<file path="config.mk">
export PLATFORM = ihp-sg13g2
export DESIGN_NAME = conv_window_scheduler
export DESIGN_NICKNAME = d
export VERILOG_FILES = /design/src/rtl/conv_sched_pkg.sv /design/src/rtl/conv_addr_gen.sv /design/src/rtl/conv_window_scheduler.sv
export SDC_FILE = /design/constraint.sdc
export NUM_CORES = 1
export LEC_CHECK = 0
export BUFFER_PORTS_ARGS = -buffer_cell sg13g2_buf_4
export CORE_ASPECT_RATIO = 1.5
export CORE_MARGIN = 35
export CORE_UTILIZATION = 45
export CTS_CLUSTER_DIAMETER = 120
export DETAILED_ROUTE_END_ITERATION = 6
export PLACE_DENSITY_LB_ADDON = 0.08
export SYNTH_ARGS = -nofsm -noshare
export SYNTH_HDL_FRONTEND = slang
export SYNTH_SLANG_ARGS = --single-unit
</file>
<file path="constraint.sdc">
create_clock -name clk -period 3.5 [get_ports clk]
set_input_delay 1.05 -clock clk [delete_from_list [all_inputs] [get_ports clk]]
set_output_delay 1.05 -clock clk [all_outputs]
set_load 0.005 [all_outputs]
</file>
<file path="src/rtl/conv_sched_pkg.sv">
`default_nettype none
// ============================================================================
// Module      : conv_sched_pkg
// Description : Shared types and helpers for the convolution window
//               scheduler: FSM state encoding, default window radius and
//               the border-replicating coordinate clamp.
// Revision    : 1.0 - initial release
// ============================================================================
package conv_sched_pkg;

    // Default window edge; R is the radius for that default edge.
    localparam int SIZE_DEF = 3;
    localparam int R        = SIZE_DEF / 2;

    typedef enum logic [2:0] {
        IDLE    = 3'd0,
        FETCH   = 3'd1,
        WAIT_RD = 3'd2,
        CONV    = 3'd3,
        WAIT_K  = 3'd4,
        EMIT    = 3'd5,
        DONE    = 3'd6
    } sched_state_t;

    // Replicate border pixels: pull a signed coordinate into [0, limit-1].
    function automatic int clamp_coord(input int value, input int limit);
        int result;
        if (value < 0) begin
            result = 0;
        end else if (value >= limit) begin
            result = limit - 1;
        end else begin
            result = value;
        end
        return result;
    endfunction

endpackage
`default_nettype wire

</file>
<file path="src/rtl/conv_addr_gen.sv">
`default_nettype none
// ============================================================================
// Module      : conv_addr_gen
// Description : Combinational source-address generator. Offsets the output
//               pixel (x, y) by the window element (c-HALF, r-HALF), clamps
//               the result into the active image and forms sy*W_MAX + sx.
// Ports       : x, y          output pixel coordinate
//               r, c          window row / column index
//               img_w, img_h  active image dimensions (both >= 1 when used)
//               addr          SRAM word address
// Revision    : 1.0 - initial release
// ============================================================================
module conv_addr_gen
    import conv_sched_pkg::*;
#(
    parameter int SIZE  = 2 * R + 1,
    parameter int W_MAX = 64,
    parameter int H_MAX = 64,
    parameter int CW    = $clog2(((W_MAX > H_MAX) ? W_MAX : H_MAX) + 1),
    parameter int AW    = $clog2(W_MAX * H_MAX),
    parameter int IW    = $clog2(SIZE)
)(
    input  logic [CW-1:0] x,
    input  logic [CW-1:0] y,
    input  logic [IW-1:0] r,
    input  logic [IW-1:0] c,
    input  logic [CW-1:0] img_w,
    input  logic [CW-1:0] img_h,
    output logic [AW-1:0] addr
);

    localparam int HALF = SIZE / 2;

    // One extra sign bit keeps x+c-HALF from wrapping at the left/top edge.
    logic signed [CW:0] w_sx_raw;
    logic signed [CW:0] w_sy_raw;
    int                 w_sx;
    int                 w_sy;

    assign w_sx_raw = $signed({1'b0, x}) + $signed((CW+1)'(c)) - $signed((CW+1)'(HALF));
    assign w_sy_raw = $signed({1'b0, y}) + $signed((CW+1)'(r)) - $signed((CW+1)'(HALF));

    always_comb begin
        w_sx = clamp_coord(int'(w_sx_raw), int'(img_w));
        w_sy = clamp_coord(int'(w_sy_raw), int'(img_h));
    end

    // Row pitch is always W_MAX, independent of the active width.
    assign addr = AW'(w_sy * W_MAX + w_sx);

endmodule
`default_nettype wire

</file>
<file path="src/rtl/conv_window_scheduler.sv">
`default_nettype none
// ============================================================================
// Module      : conv_window_scheduler
// Description : Frame controller for a shared SIZE x SIZE kernel datapath.
//               For each output pixel it reads the clamped window one element
//               at a time, starts the compute block, waits for its result and
//               offers it on a ready/valid stream with its coordinates.
// Ports       : clk, n_rst               clock, async active-low reset
//               frame_start, img_w/h     frame request and dimensions
//               rd_en/rd_addr            SRAM read request (one outstanding)
//               rd_valid/rd_data         SRAM read return
//               win_matrix               window to compute block, [r][c]
//               kern_start/kern_done     compute handshake, kern_pixel result
//               out_valid/out_ready      output stream, out_pixel/out_x/out_y
//               busy, frame_done         status
// Revision    : 1.0 - initial release
// ============================================================================
module conv_window_scheduler
    import conv_sched_pkg::*;
#(
    parameter int SIZE  = 2 * R + 1,
    parameter int W_MAX = 64,
    parameter int H_MAX = 64,
    parameter int CW    = $clog2(((W_MAX > H_MAX) ? W_MAX : H_MAX) + 1),
    parameter int AW    = $clog2(W_MAX * H_MAX)
)(
    input  logic                            clk,
    input  logic                            n_rst,
    input  logic                            frame_start,
    input  logic [CW-1:0]                   img_w,
    input  logic [CW-1:0]                   img_h,
    output logic                            rd_en,
    output logic [AW-1:0]                   rd_addr,
    input  logic                            rd_valid,
    input  logic [7:0]                      rd_data,
    output logic [SIZE-1:0][SIZE-1:0][7:0]  win_matrix,
    output logic                            kern_start,
    input  logic                            kern_done,
    input  logic [7:0]                      kern_pixel,
    output logic                            out_valid,
    input  logic                            out_ready,
    output logic [7:0]                      out_pixel,
    output logic [CW-1:0]                   out_x,
    output logic [CW-1:0]                   out_y,
    output logic                            busy,
    output logic                            frame_done
);

    localparam int            IW       = $clog2(SIZE);
    localparam logic [IW-1:0] LAST_IDX = IW'(SIZE - 1);

    sched_state_t  r_state;
    sched_state_t  w_next;
    logic [CW-1:0] r_w;
    logic [CW-1:0] r_h;
    logic [CW-1:0] r_x;
    logic [CW-1:0] r_y;
    logic [IW-1:0] r_r;
    logic [IW-1:0] r_c;
    logic [AW-1:0] w_addr;
    logic          w_last_elem;
    logic          w_last_col;
    logic          w_last_pix;

    assign w_last_elem = (r_r == LAST_IDX) && (r_c == LAST_IDX);
    assign w_last_col  = (r_x == r_w - CW'(1));
    assign w_last_pix  = w_last_col && (r_y == r_h - CW'(1));

    conv_addr_gen #(
        .SIZE  (SIZE),
        .W_MAX (W_MAX),
        .H_MAX (H_MAX),
        .CW    (CW),
        .AW    (AW),
        .IW    (IW)
    ) u_addr_gen (
        .x     (r_x),
        .y     (r_y),
        .r     (r_r),
        .c     (r_c),
        .img_w (r_w),
        .img_h (r_h),
        .addr  (w_addr)
    );

    always_ff @(posedge clk or negedge n_rst) begin
        if (!n_rst) begin
            r_state <= IDLE;
        end else begin
            r_state <= w_next;
        end
    end

    // Control outputs are decoded straight from the state so each pulse
    // lines up with the state that owns it.
    always_comb begin
        w_next     = r_state;
        rd_en      = 1'b0;
        rd_addr    = '0;
        kern_start = 1'b0;
        out_valid  = 1'b0;
        frame_done = 1'b0;
        busy       = (r_state != IDLE);
        case (r_state)
            IDLE: begin
                if (frame_start) begin
                    w_next = ((img_w == '0) || (img_h == '0)) ? DONE : FETCH;
                end
            end
            FETCH: begin
                rd_en   = 1'b1;
                rd_addr = w_addr;
                w_next  = WAIT_RD;
            end
            WAIT_RD: begin
                if (rd_valid) begin
                    w_next = w_last_elem ? CONV : FETCH;
                end
            end
            CONV: begin
                kern_start = 1'b1;
                w_next     = WAIT_K;
            end
            WAIT_K: begin
                if (kern_done) begin
                    w_next = EMIT;
                end
            end
            EMIT: begin
                out_valid = 1'b1;
                if (out_ready) begin
                    w_next = w_last_pix ? DONE : FETCH;
                end
            end
            DONE: begin
                frame_done = 1'b1;
                w_next     = IDLE;
            end
            default: begin
                w_next = IDLE;
            end
        endcase
    end

    always_ff @(posedge clk or negedge n_rst) begin
        if (!n_rst) begin
            r_w        <= '0;
            r_h        <= '0;
            r_x        <= '0;
            r_y        <= '0;
            r_r        <= '0;
            r_c        <= '0;
            win_matrix <= '0;
            out_pixel  <= '0;
            out_x      <= '0;
            out_y      <= '0;
        end else begin
            case (r_state)
                IDLE: begin
                    if (frame_start) begin
                        r_w <= img_w;
                        r_h <= img_h;
                        r_x <= '0;
                        r_y <= '0;
                        r_r <= '0;
                        r_c <= '0;
                    end
                end
                WAIT_RD: begin
                    if (rd_valid) begin
                        win_matrix[r_r][r_c] <= rd_data;
                        // Row-major walk; both indices return to 0 after
                        // the last element so the next pixel starts clean.
                        if (r_c == LAST_IDX) begin
                            r_c <= '0;
                            r_r <= (r_r == LAST_IDX) ? '0 : r_r + IW'(1);
                        end else begin
                            r_c <= r_c + IW'(1);
                        end
                    end
                end
                WAIT_K: begin
                    if (kern_done) begin
                        out_pixel <= kern_pixel;
                        out_x     <= r_x;
                        out_y     <= r_y;
                    end
                end
                EMIT: begin
                    if (out_ready) begin
                        if (w_last_col) begin
                            r_x <= '0;
                            r_y <= r_y + CW'(1);
                        end else begin
                            r_x <= r_x + CW'(1);
                        end
                    end
                end
                default: begin
                end
            endcase
        end
    end

endmodule
`default_nettype wire

</file>
==> results_dict.tcl, run 1 <==
set metrics [dict create \
    tap_cells 0 \
    cts_root_buf "buf_8" \
    rows 54 \
    drt_iter0_markers 376 \
    grt_max_degree 17 \
    cts.sinks 129 \
    wirelength_mm 31.8 \
    viasPerCell 6.44 \
    hold_class "reg2reg" \
    num_vias 6141 \
    setup_ws_ns 0.0140 \
    startpoint_type "register" \
    violations "fanout limit" \
    max-cap-violations 0 \
    required_ns 2.45 \
    grtUsageTotal_pct 7.15 \
    yosys_warnings 1 \
    cts_tree "built" \
    drt_first_pass_iters 5 \
    drc 0 \
    finalClockSkew_ns 0.00623 \
    power.density_nw_per_um2 427 \
    min_period_over_period_pct 99.6 \
    coreArea_um2 28400 \
    worst_pin_slew_ns 0.562 \
    ys.flop_type "dfrbpq_1" \
    fp.dieH_um 279 \
    cp.arrival_ns 2.44 \
    synth_cell_types 37 \
    io_buffers 146 \
    pre_cts_ws_ns 0.184 \
    numCtsBuffers 49 \
    yosysTopAreaCell "dfrbpq_1" \
    final-seq-area_um2 6330 \
    h-tree-depth 5 \
    ant_nets 0 \
    drive_above_1_share_pct 24.6 \
    postSynthAreaPerCell_um2 17.8 \
    clk-insertion-delay-late_ns 0.36 \
    syn_nets 771 \
    multi_input_area_um2 6050 \
    synth_top_area_share_pct 48.2 \
    syn_inst 735 \
    synthesis.area_um2 13100 \
    hold_viol_final 0 \
    final_cell_mix "buf_4 (146), dfrbpq_1 (122), mux2_1 (107), buf_1 (82), o21ai_1 (59)" \
    end_kind "output pin" \
    synth_seq_area_share_pct 48.2 \
    antenna_found_initial 0 \
    place.gp.congestion 0.569 \
    final.fill_count 1467 \
    slew_headroom_pct 77.6 \
    fin_util_pct 59.3 \
    postCtsHoldBufs 0 \
    clockBufferDepth 3 \
    path_cells "buf_8 > buf_1 > nand4_1 > or3_1 > o21ai_1 > xnor2_1 > a21oi_1 > and2_1 > nand4_1 > nand2_2 > buf_8 > mux2_2 > nand3_1 > xor2_1 > o21ai_1 > buf_4" \
    ioPinCount 147 \
    wl_per_cell_um 33.4 \
    critPathSlowestCell "dfrbpq_2" \
    synthTopCellsByArea "dfrbpq_1 (48%), mux2_1 (15%), o21ai_1 (4.1%), xnor2_1 (3.1%), nand2_1 (2.9%)" \
    dp_hpwl_mm 25.3 \
    status "complete, but fails checks" \
    drv_fanout 1 \
    grt_pass1_vias 6192 \
    grt_pass1_wl_mm 47.2 \
    start_util_pct 46.2 \
    crit_type "reg2out" \
    die_x_um 209 \
    max_freq_mhz 287 \
    antenna_cells 0 \
    vdd_drop_max_mv 5.08 \
    rsz0062_at_grt "true" \
    final_common_cell "buf_4" \
    crit_path_max_incr_delay_ns 0.23 \
    nets 991 \
    ys_ff_latch 129 \
    dieArea_um2 58400 \
    syn2layout_area_growth_pct 28.4 \
    p_leak_nw 863 \
    setup_violations 0 \
    crit_fanout 6 \
    grt-ovfl-total 0 \
    period_minus_slack_ns 3.49 \
    final_max_slew_viol_count 0 \
    clkTransAtPathRegs_ns 0.02 \
]
[path summary, 6_finish.rpt]
| check | start | endpoint | slack, ns | cells past startpoint |
|---|---|---|---|---|
| max | r_y[1] | rd_addr[10] | 0.01 | 16 |
| max reg2reg | r_w[0] | r_y[1] | 1.24 | 11 |
| min | out_y[3] | out_y[3] | 0.29 | 2 |
| max in group asynchronous | n_rst | r_w[1] | 1.82 | 4 |
| min in group asynchronous | n_rst | out_y[5] | 0.91 | 1 |
| min reg2reg | out_y[3] | out_y[3] | 0.29 | 2 |
[state kept, by name, summed over array words and instances (netlist names)]
name        count
out_pixel       8
out_x           7
out_y           7
r_c             2
r_h             7
r_r             2
r_state         3
r_w             7
r_x             7
r_y             7
win_matrix     72
[metal layers]
| layer | vias up | GRT usage (%) | wire [um] |
|---|---|---|---|
| Metal5 | - | 0 | 51 |
| Metal4 | 7 | 0 | 879 |
| Metal3 | 156 | 11.0 | 13800 |
| Metal2 | 2920 | 18.4 | 17100 |
| Metal1 | 3058 | - | - |
[through the flow]
step	TNS [ns]	std cells	hold WS (ns)	instance area (um^2)	power (mW)
global route	-0.633	954	0.307	16800	7.57
global placement	0	882	0.275	15100	5.04
CTS	-0.000339	936	0.292	16600	7.07
finish	0	954	0.286	16800	7.20
detailed placement	0	882	0.285	15100	5.08
floorplan	0	735	0.270	13100	4.37
[what timing repair did]
action | CTS | global route
pin swaps | 2 | 15
resized for setup | 5 | 19
endpoints found under the setup margin | 6 | 9
setup buffers | 4 | 18
[logic make-up (layout without fill, tap and decap cells)]
family,after synthesis,count (layout),share of synthesized area [%]
flip-flops,129,129,48.2
buffers and inverters,90,309,6.07
XOR/XNOR,41,41,4.54
AO/OA/AOI/OAI,113,113,8.44
AND/OR/NAND/NOR,249,249,17.1
multiplexers,113,113,15.7
[power breakdown]
group          internal, mW  switching (mW)
Sequential             2.45           0.217
Combinational          1.36            1.27
Clock                  1.35           0.543
[critical path: cells and delay by family (launching register included)]
family	cells	cell delay (ns)
buffers and inverters	4	0.40
AO/OA/AOI/OAI	3	0.29
XOR/XNOR	2	0.23
AND/OR/NAND/NOR	6	0.81
flip-flops	1	0.23
multiplexers	1	0.13
[synthesized netlist by cell type (all sizes together) (16+ instances only)]
cell      n
or2      16
nand2b   21
inv      25
dfrbpq  129
nand2    56
buf      65
mux2    113
nand3    24
nor3     16
a21oi    34
o21ai    59
nor2     51
and2     16
xnor2    28
[area by class of cell]
type | instances | area share [%]
timing repair buffer | 234 | 16.7
clock inverter | 1 | 0.0323
multi-input combinational | 516 | 35.9
clock buffer | 49 | 8.93
sequential | 129 | 37.6
inverter | 25 | 0.851
Power figures use the tool's default switching activity.
==> inputs of run 2 (changes only) <==
--- a/config.mk
+++ b/config.mk
@@ -15,3 +15,4 @@
 export SYNTH_ARGS = -nofsm -noshare
 export SYNTH_HDL_FRONTEND = slang
 export SYNTH_SLANG_ARGS = --single-unit
+export TNS_END_PERCENT = 50
==> constraint.sdc (replaced) <==
create_clock -name clk -period 3.5 [get_ports clk]
set_input_delay 1.05 -clock clk [delete_from_list [all_inputs] [get_ports clk]]
set_output_delay 1.05 -clock clk [all_outputs]
set_load 0.02 [all_outputs]
==> run 2 against run 1 <==
The run ends with fanout limit, setup timing unresolved. Sequential power about the same. Die area unchanged. Critical path depth up 1. Register-to-register slack better by 0.05 ns. Via count down 2.3%. Clock-buffer cell count unchanged. Non-clock buffer count down 3. Utilization up 0.18 points. Sequential share of layout area down 0.10 points. Total power up 2.4%. Cell count down 0.31%. Global-route usage down 0.11 points. Critical endpoint is now rd_addr[9]. Highest routed layer is now Metal4.
==> results_dict.tcl, run 2 (same netlist as run 1, synthesis figures left out) <==
set metrics [dict create \
    status "complete, but fails checks" \
    violations "fanout limit, setup timing" \
    vdd_drop_max_mv 12.7 \
    grt_pass1_vias 6068 \
    rows 54 \
    worst_pin_slew_ns 0.536 \
    ant_nets 0 \
    crit_type "reg2out" \
    grt_max_degree 17 \
    multi_input_area_um2 6070 \
    fp.dieH_um 279 \
    cp_top_family "simple AND/OR/NAND/NOR gates" \
    wirelength_mm 31.5 \
    tap_cells 0 \
    ioPinCount 147 \
    place.gp.congestion 0.564 \
    largestRegisters "win_matrix (72), out_pixel (8)" \
    crit_fanout 6 \
    postPlaceCellArea_um2 15100 \
    coreArea_um2 28400 \
    critPathSlowestCell "dfrbpq_2" \
    setup_ws_ns -0.00383 \
    setup_violations 1 \
    finalSetupTns_ns -0.00383 \
    final_max_slew_viol_count 0 \
    pre_cts_ws_ns 0.180 \
    syn2layout_area_growth_pct 28.8 \
    clkTransAtPathRegs_ns 0.02 \
    drv_fanout 1 \
    dp_hpwl_mm 25.1 \
    hold_viol_final 0 \
    num_vias 5999 \
    end_kind "output pin" \
    crit_path_max_incr_delay_ns 0.23 \
    die_x_um 209 \
    total_power_mw 7.37 \
    grt_pass1_wl_mm 46.4 \
    drt_iter0_markers 382 \
    p_leak_nw 864 \
    wl_per_cell_um 33.2 \
    grt-ovfl-total 0 \
    dieArea_um2 58400 \
    max_freq_mhz 285 \
    final_common_cell "buf_4" \
    startpoint_type "register" \
    finalClockSkew_ns 0.00556 \
    clockBufferDepth 3 \
    start_util_pct 46.2 \
    max-cap-violations 0 \
    h-tree-depth 5 \
    seqPwrFrac_pct 36.3 \
    holdWs_ns 0.284 \
    cts_tree "built" \
    cts.sinks 129 \
    final-seq-area_um2 6330 \
    final_area_um2 16900 \
    switching_share_pct 29.6 \
    grtUsageTotal_pct 7.04 \
    io_buffers 146 \
    power_switching_mw 2.18 \
    cp_num_buf_inv 5 \
    drc 0 \
    drt_first_pass_iters 4 \
    antenna_cells 0 \
    pwr-share-comb_pct 37.7 \
    nets 988 \
    final_cell_mix "buf_4 (147), dfrbpq_1 (121), mux2_1 (107), buf_1 (73), o21ai_1 (59)" \
    top_register "win_matrix" \
    rsz0062_at_grt "true" \
    viasPerCell 6.31 \
    drive_above_1_share_pct 26.0 \
    cp.arrival_ns 2.45 \
    period_minus_slack_ns 3.50 \
    largest_reg_flops 72 \
    final.fill_count 1441 \
    numCtsBuffers 49 \
    cts_root_buf "buf_8" \
    hold_class "reg2reg" \
    required_ns 2.45 \
    p_int_mw 5.18 \
    slew_headroom_pct 78.6 \
    clk-insertion-delay-late_ns 0.36 \
    min_period_over_period_pct 100 \
    power.density_nw_per_um2 436 \
    antenna_found_initial 0 \
    path_cells "buf_8 > nand3_1 > buf_2 > nor3_2 > nand2b_2 > xnor2_1 > a22oi_1 > and2_1 > nand4_1 > nand2_2 > buf_2 > mux2_2 > nand3_1 > buf_1 > nand3b_1 > o21ai_1 > buf_4" \
    pwr-share-clk_pct 26.0 \
]
## run 2: stage by stage
step	std cells	util (%)
CTS	935	58.5
global placement	881	53.0
detailed placement	881	53.0
finish	951	59.5
global route	951	59.5
floorplan	735	-
## run 2: repair_timing
item,in CTS,in global routing
setup buffers,4,16
pin swaps,1,20
setup endpoints to repair,5,9
hold buffers,0,0
gates resized for setup,6,36
hold endpoints to repair,0,0
## run 2: cell type report
class                           instances  area share (%)
Sequential cell                       129            37.5
Multi-Input combinational cell        516            35.9
Timing Repair Buffer                  231            16.8
Clock buffer                           49            8.90
Inverter                               25           0.848
Clock inverter                          1          0.0322
## run 2: final timing paths
check                           slack, ns    endpoint  cells after the start      from
worst max-delay path               -0.004  rd_addr[9]                     17    r_y[1]
worst min-delay path                 0.28    out_y[3]                      2  out_y[3]
worst max register to register       1.29      r_y[5]                     11    r_w[2]
worst min register to register       0.28    out_y[3]                      2  out_y[3]
max in group asynchronous            1.86      r_w[1]                      4     n_rst
min in group asynchronous            0.89    out_y[5]                      1     n_rst
## run 2: metal layers
| metal | GRT usage (%) | wire length [um] |
|---|---|---|
| Metal3 | 11.0 | 13900 |
| Metal2 | 17.8 | 16900 |
| Metal4 | 0.0597 | 712 |
| Metal5 | 0 | 0 |
## run 2: worst reg2reg max path, delay by kind of cell (launching register included)
kind / cells / stage delay, ns
and+or+nand+nor: 4 / 0.80
AOI/OAI and AO/OA: 4 / 0.53
buffers and inverters: 2 / 0.35
DFF: 1 / 0.24
xor gates and xnor gates: 1 / 0.14
## run 2: power groups by stage
stage | clock network (mW) | registers [mW] | logic, mW
global placement | 0 | 2.67 | 2.52
detailed placement | 0 | 2.68 | 2.54
floorplan | 0 | 2.65 | 1.87
finish | 1.91 | 2.67 | 2.78
CTS | 1.93 | 2.67 | 2.60
global route | 2.01 | 2.71 | 3.03
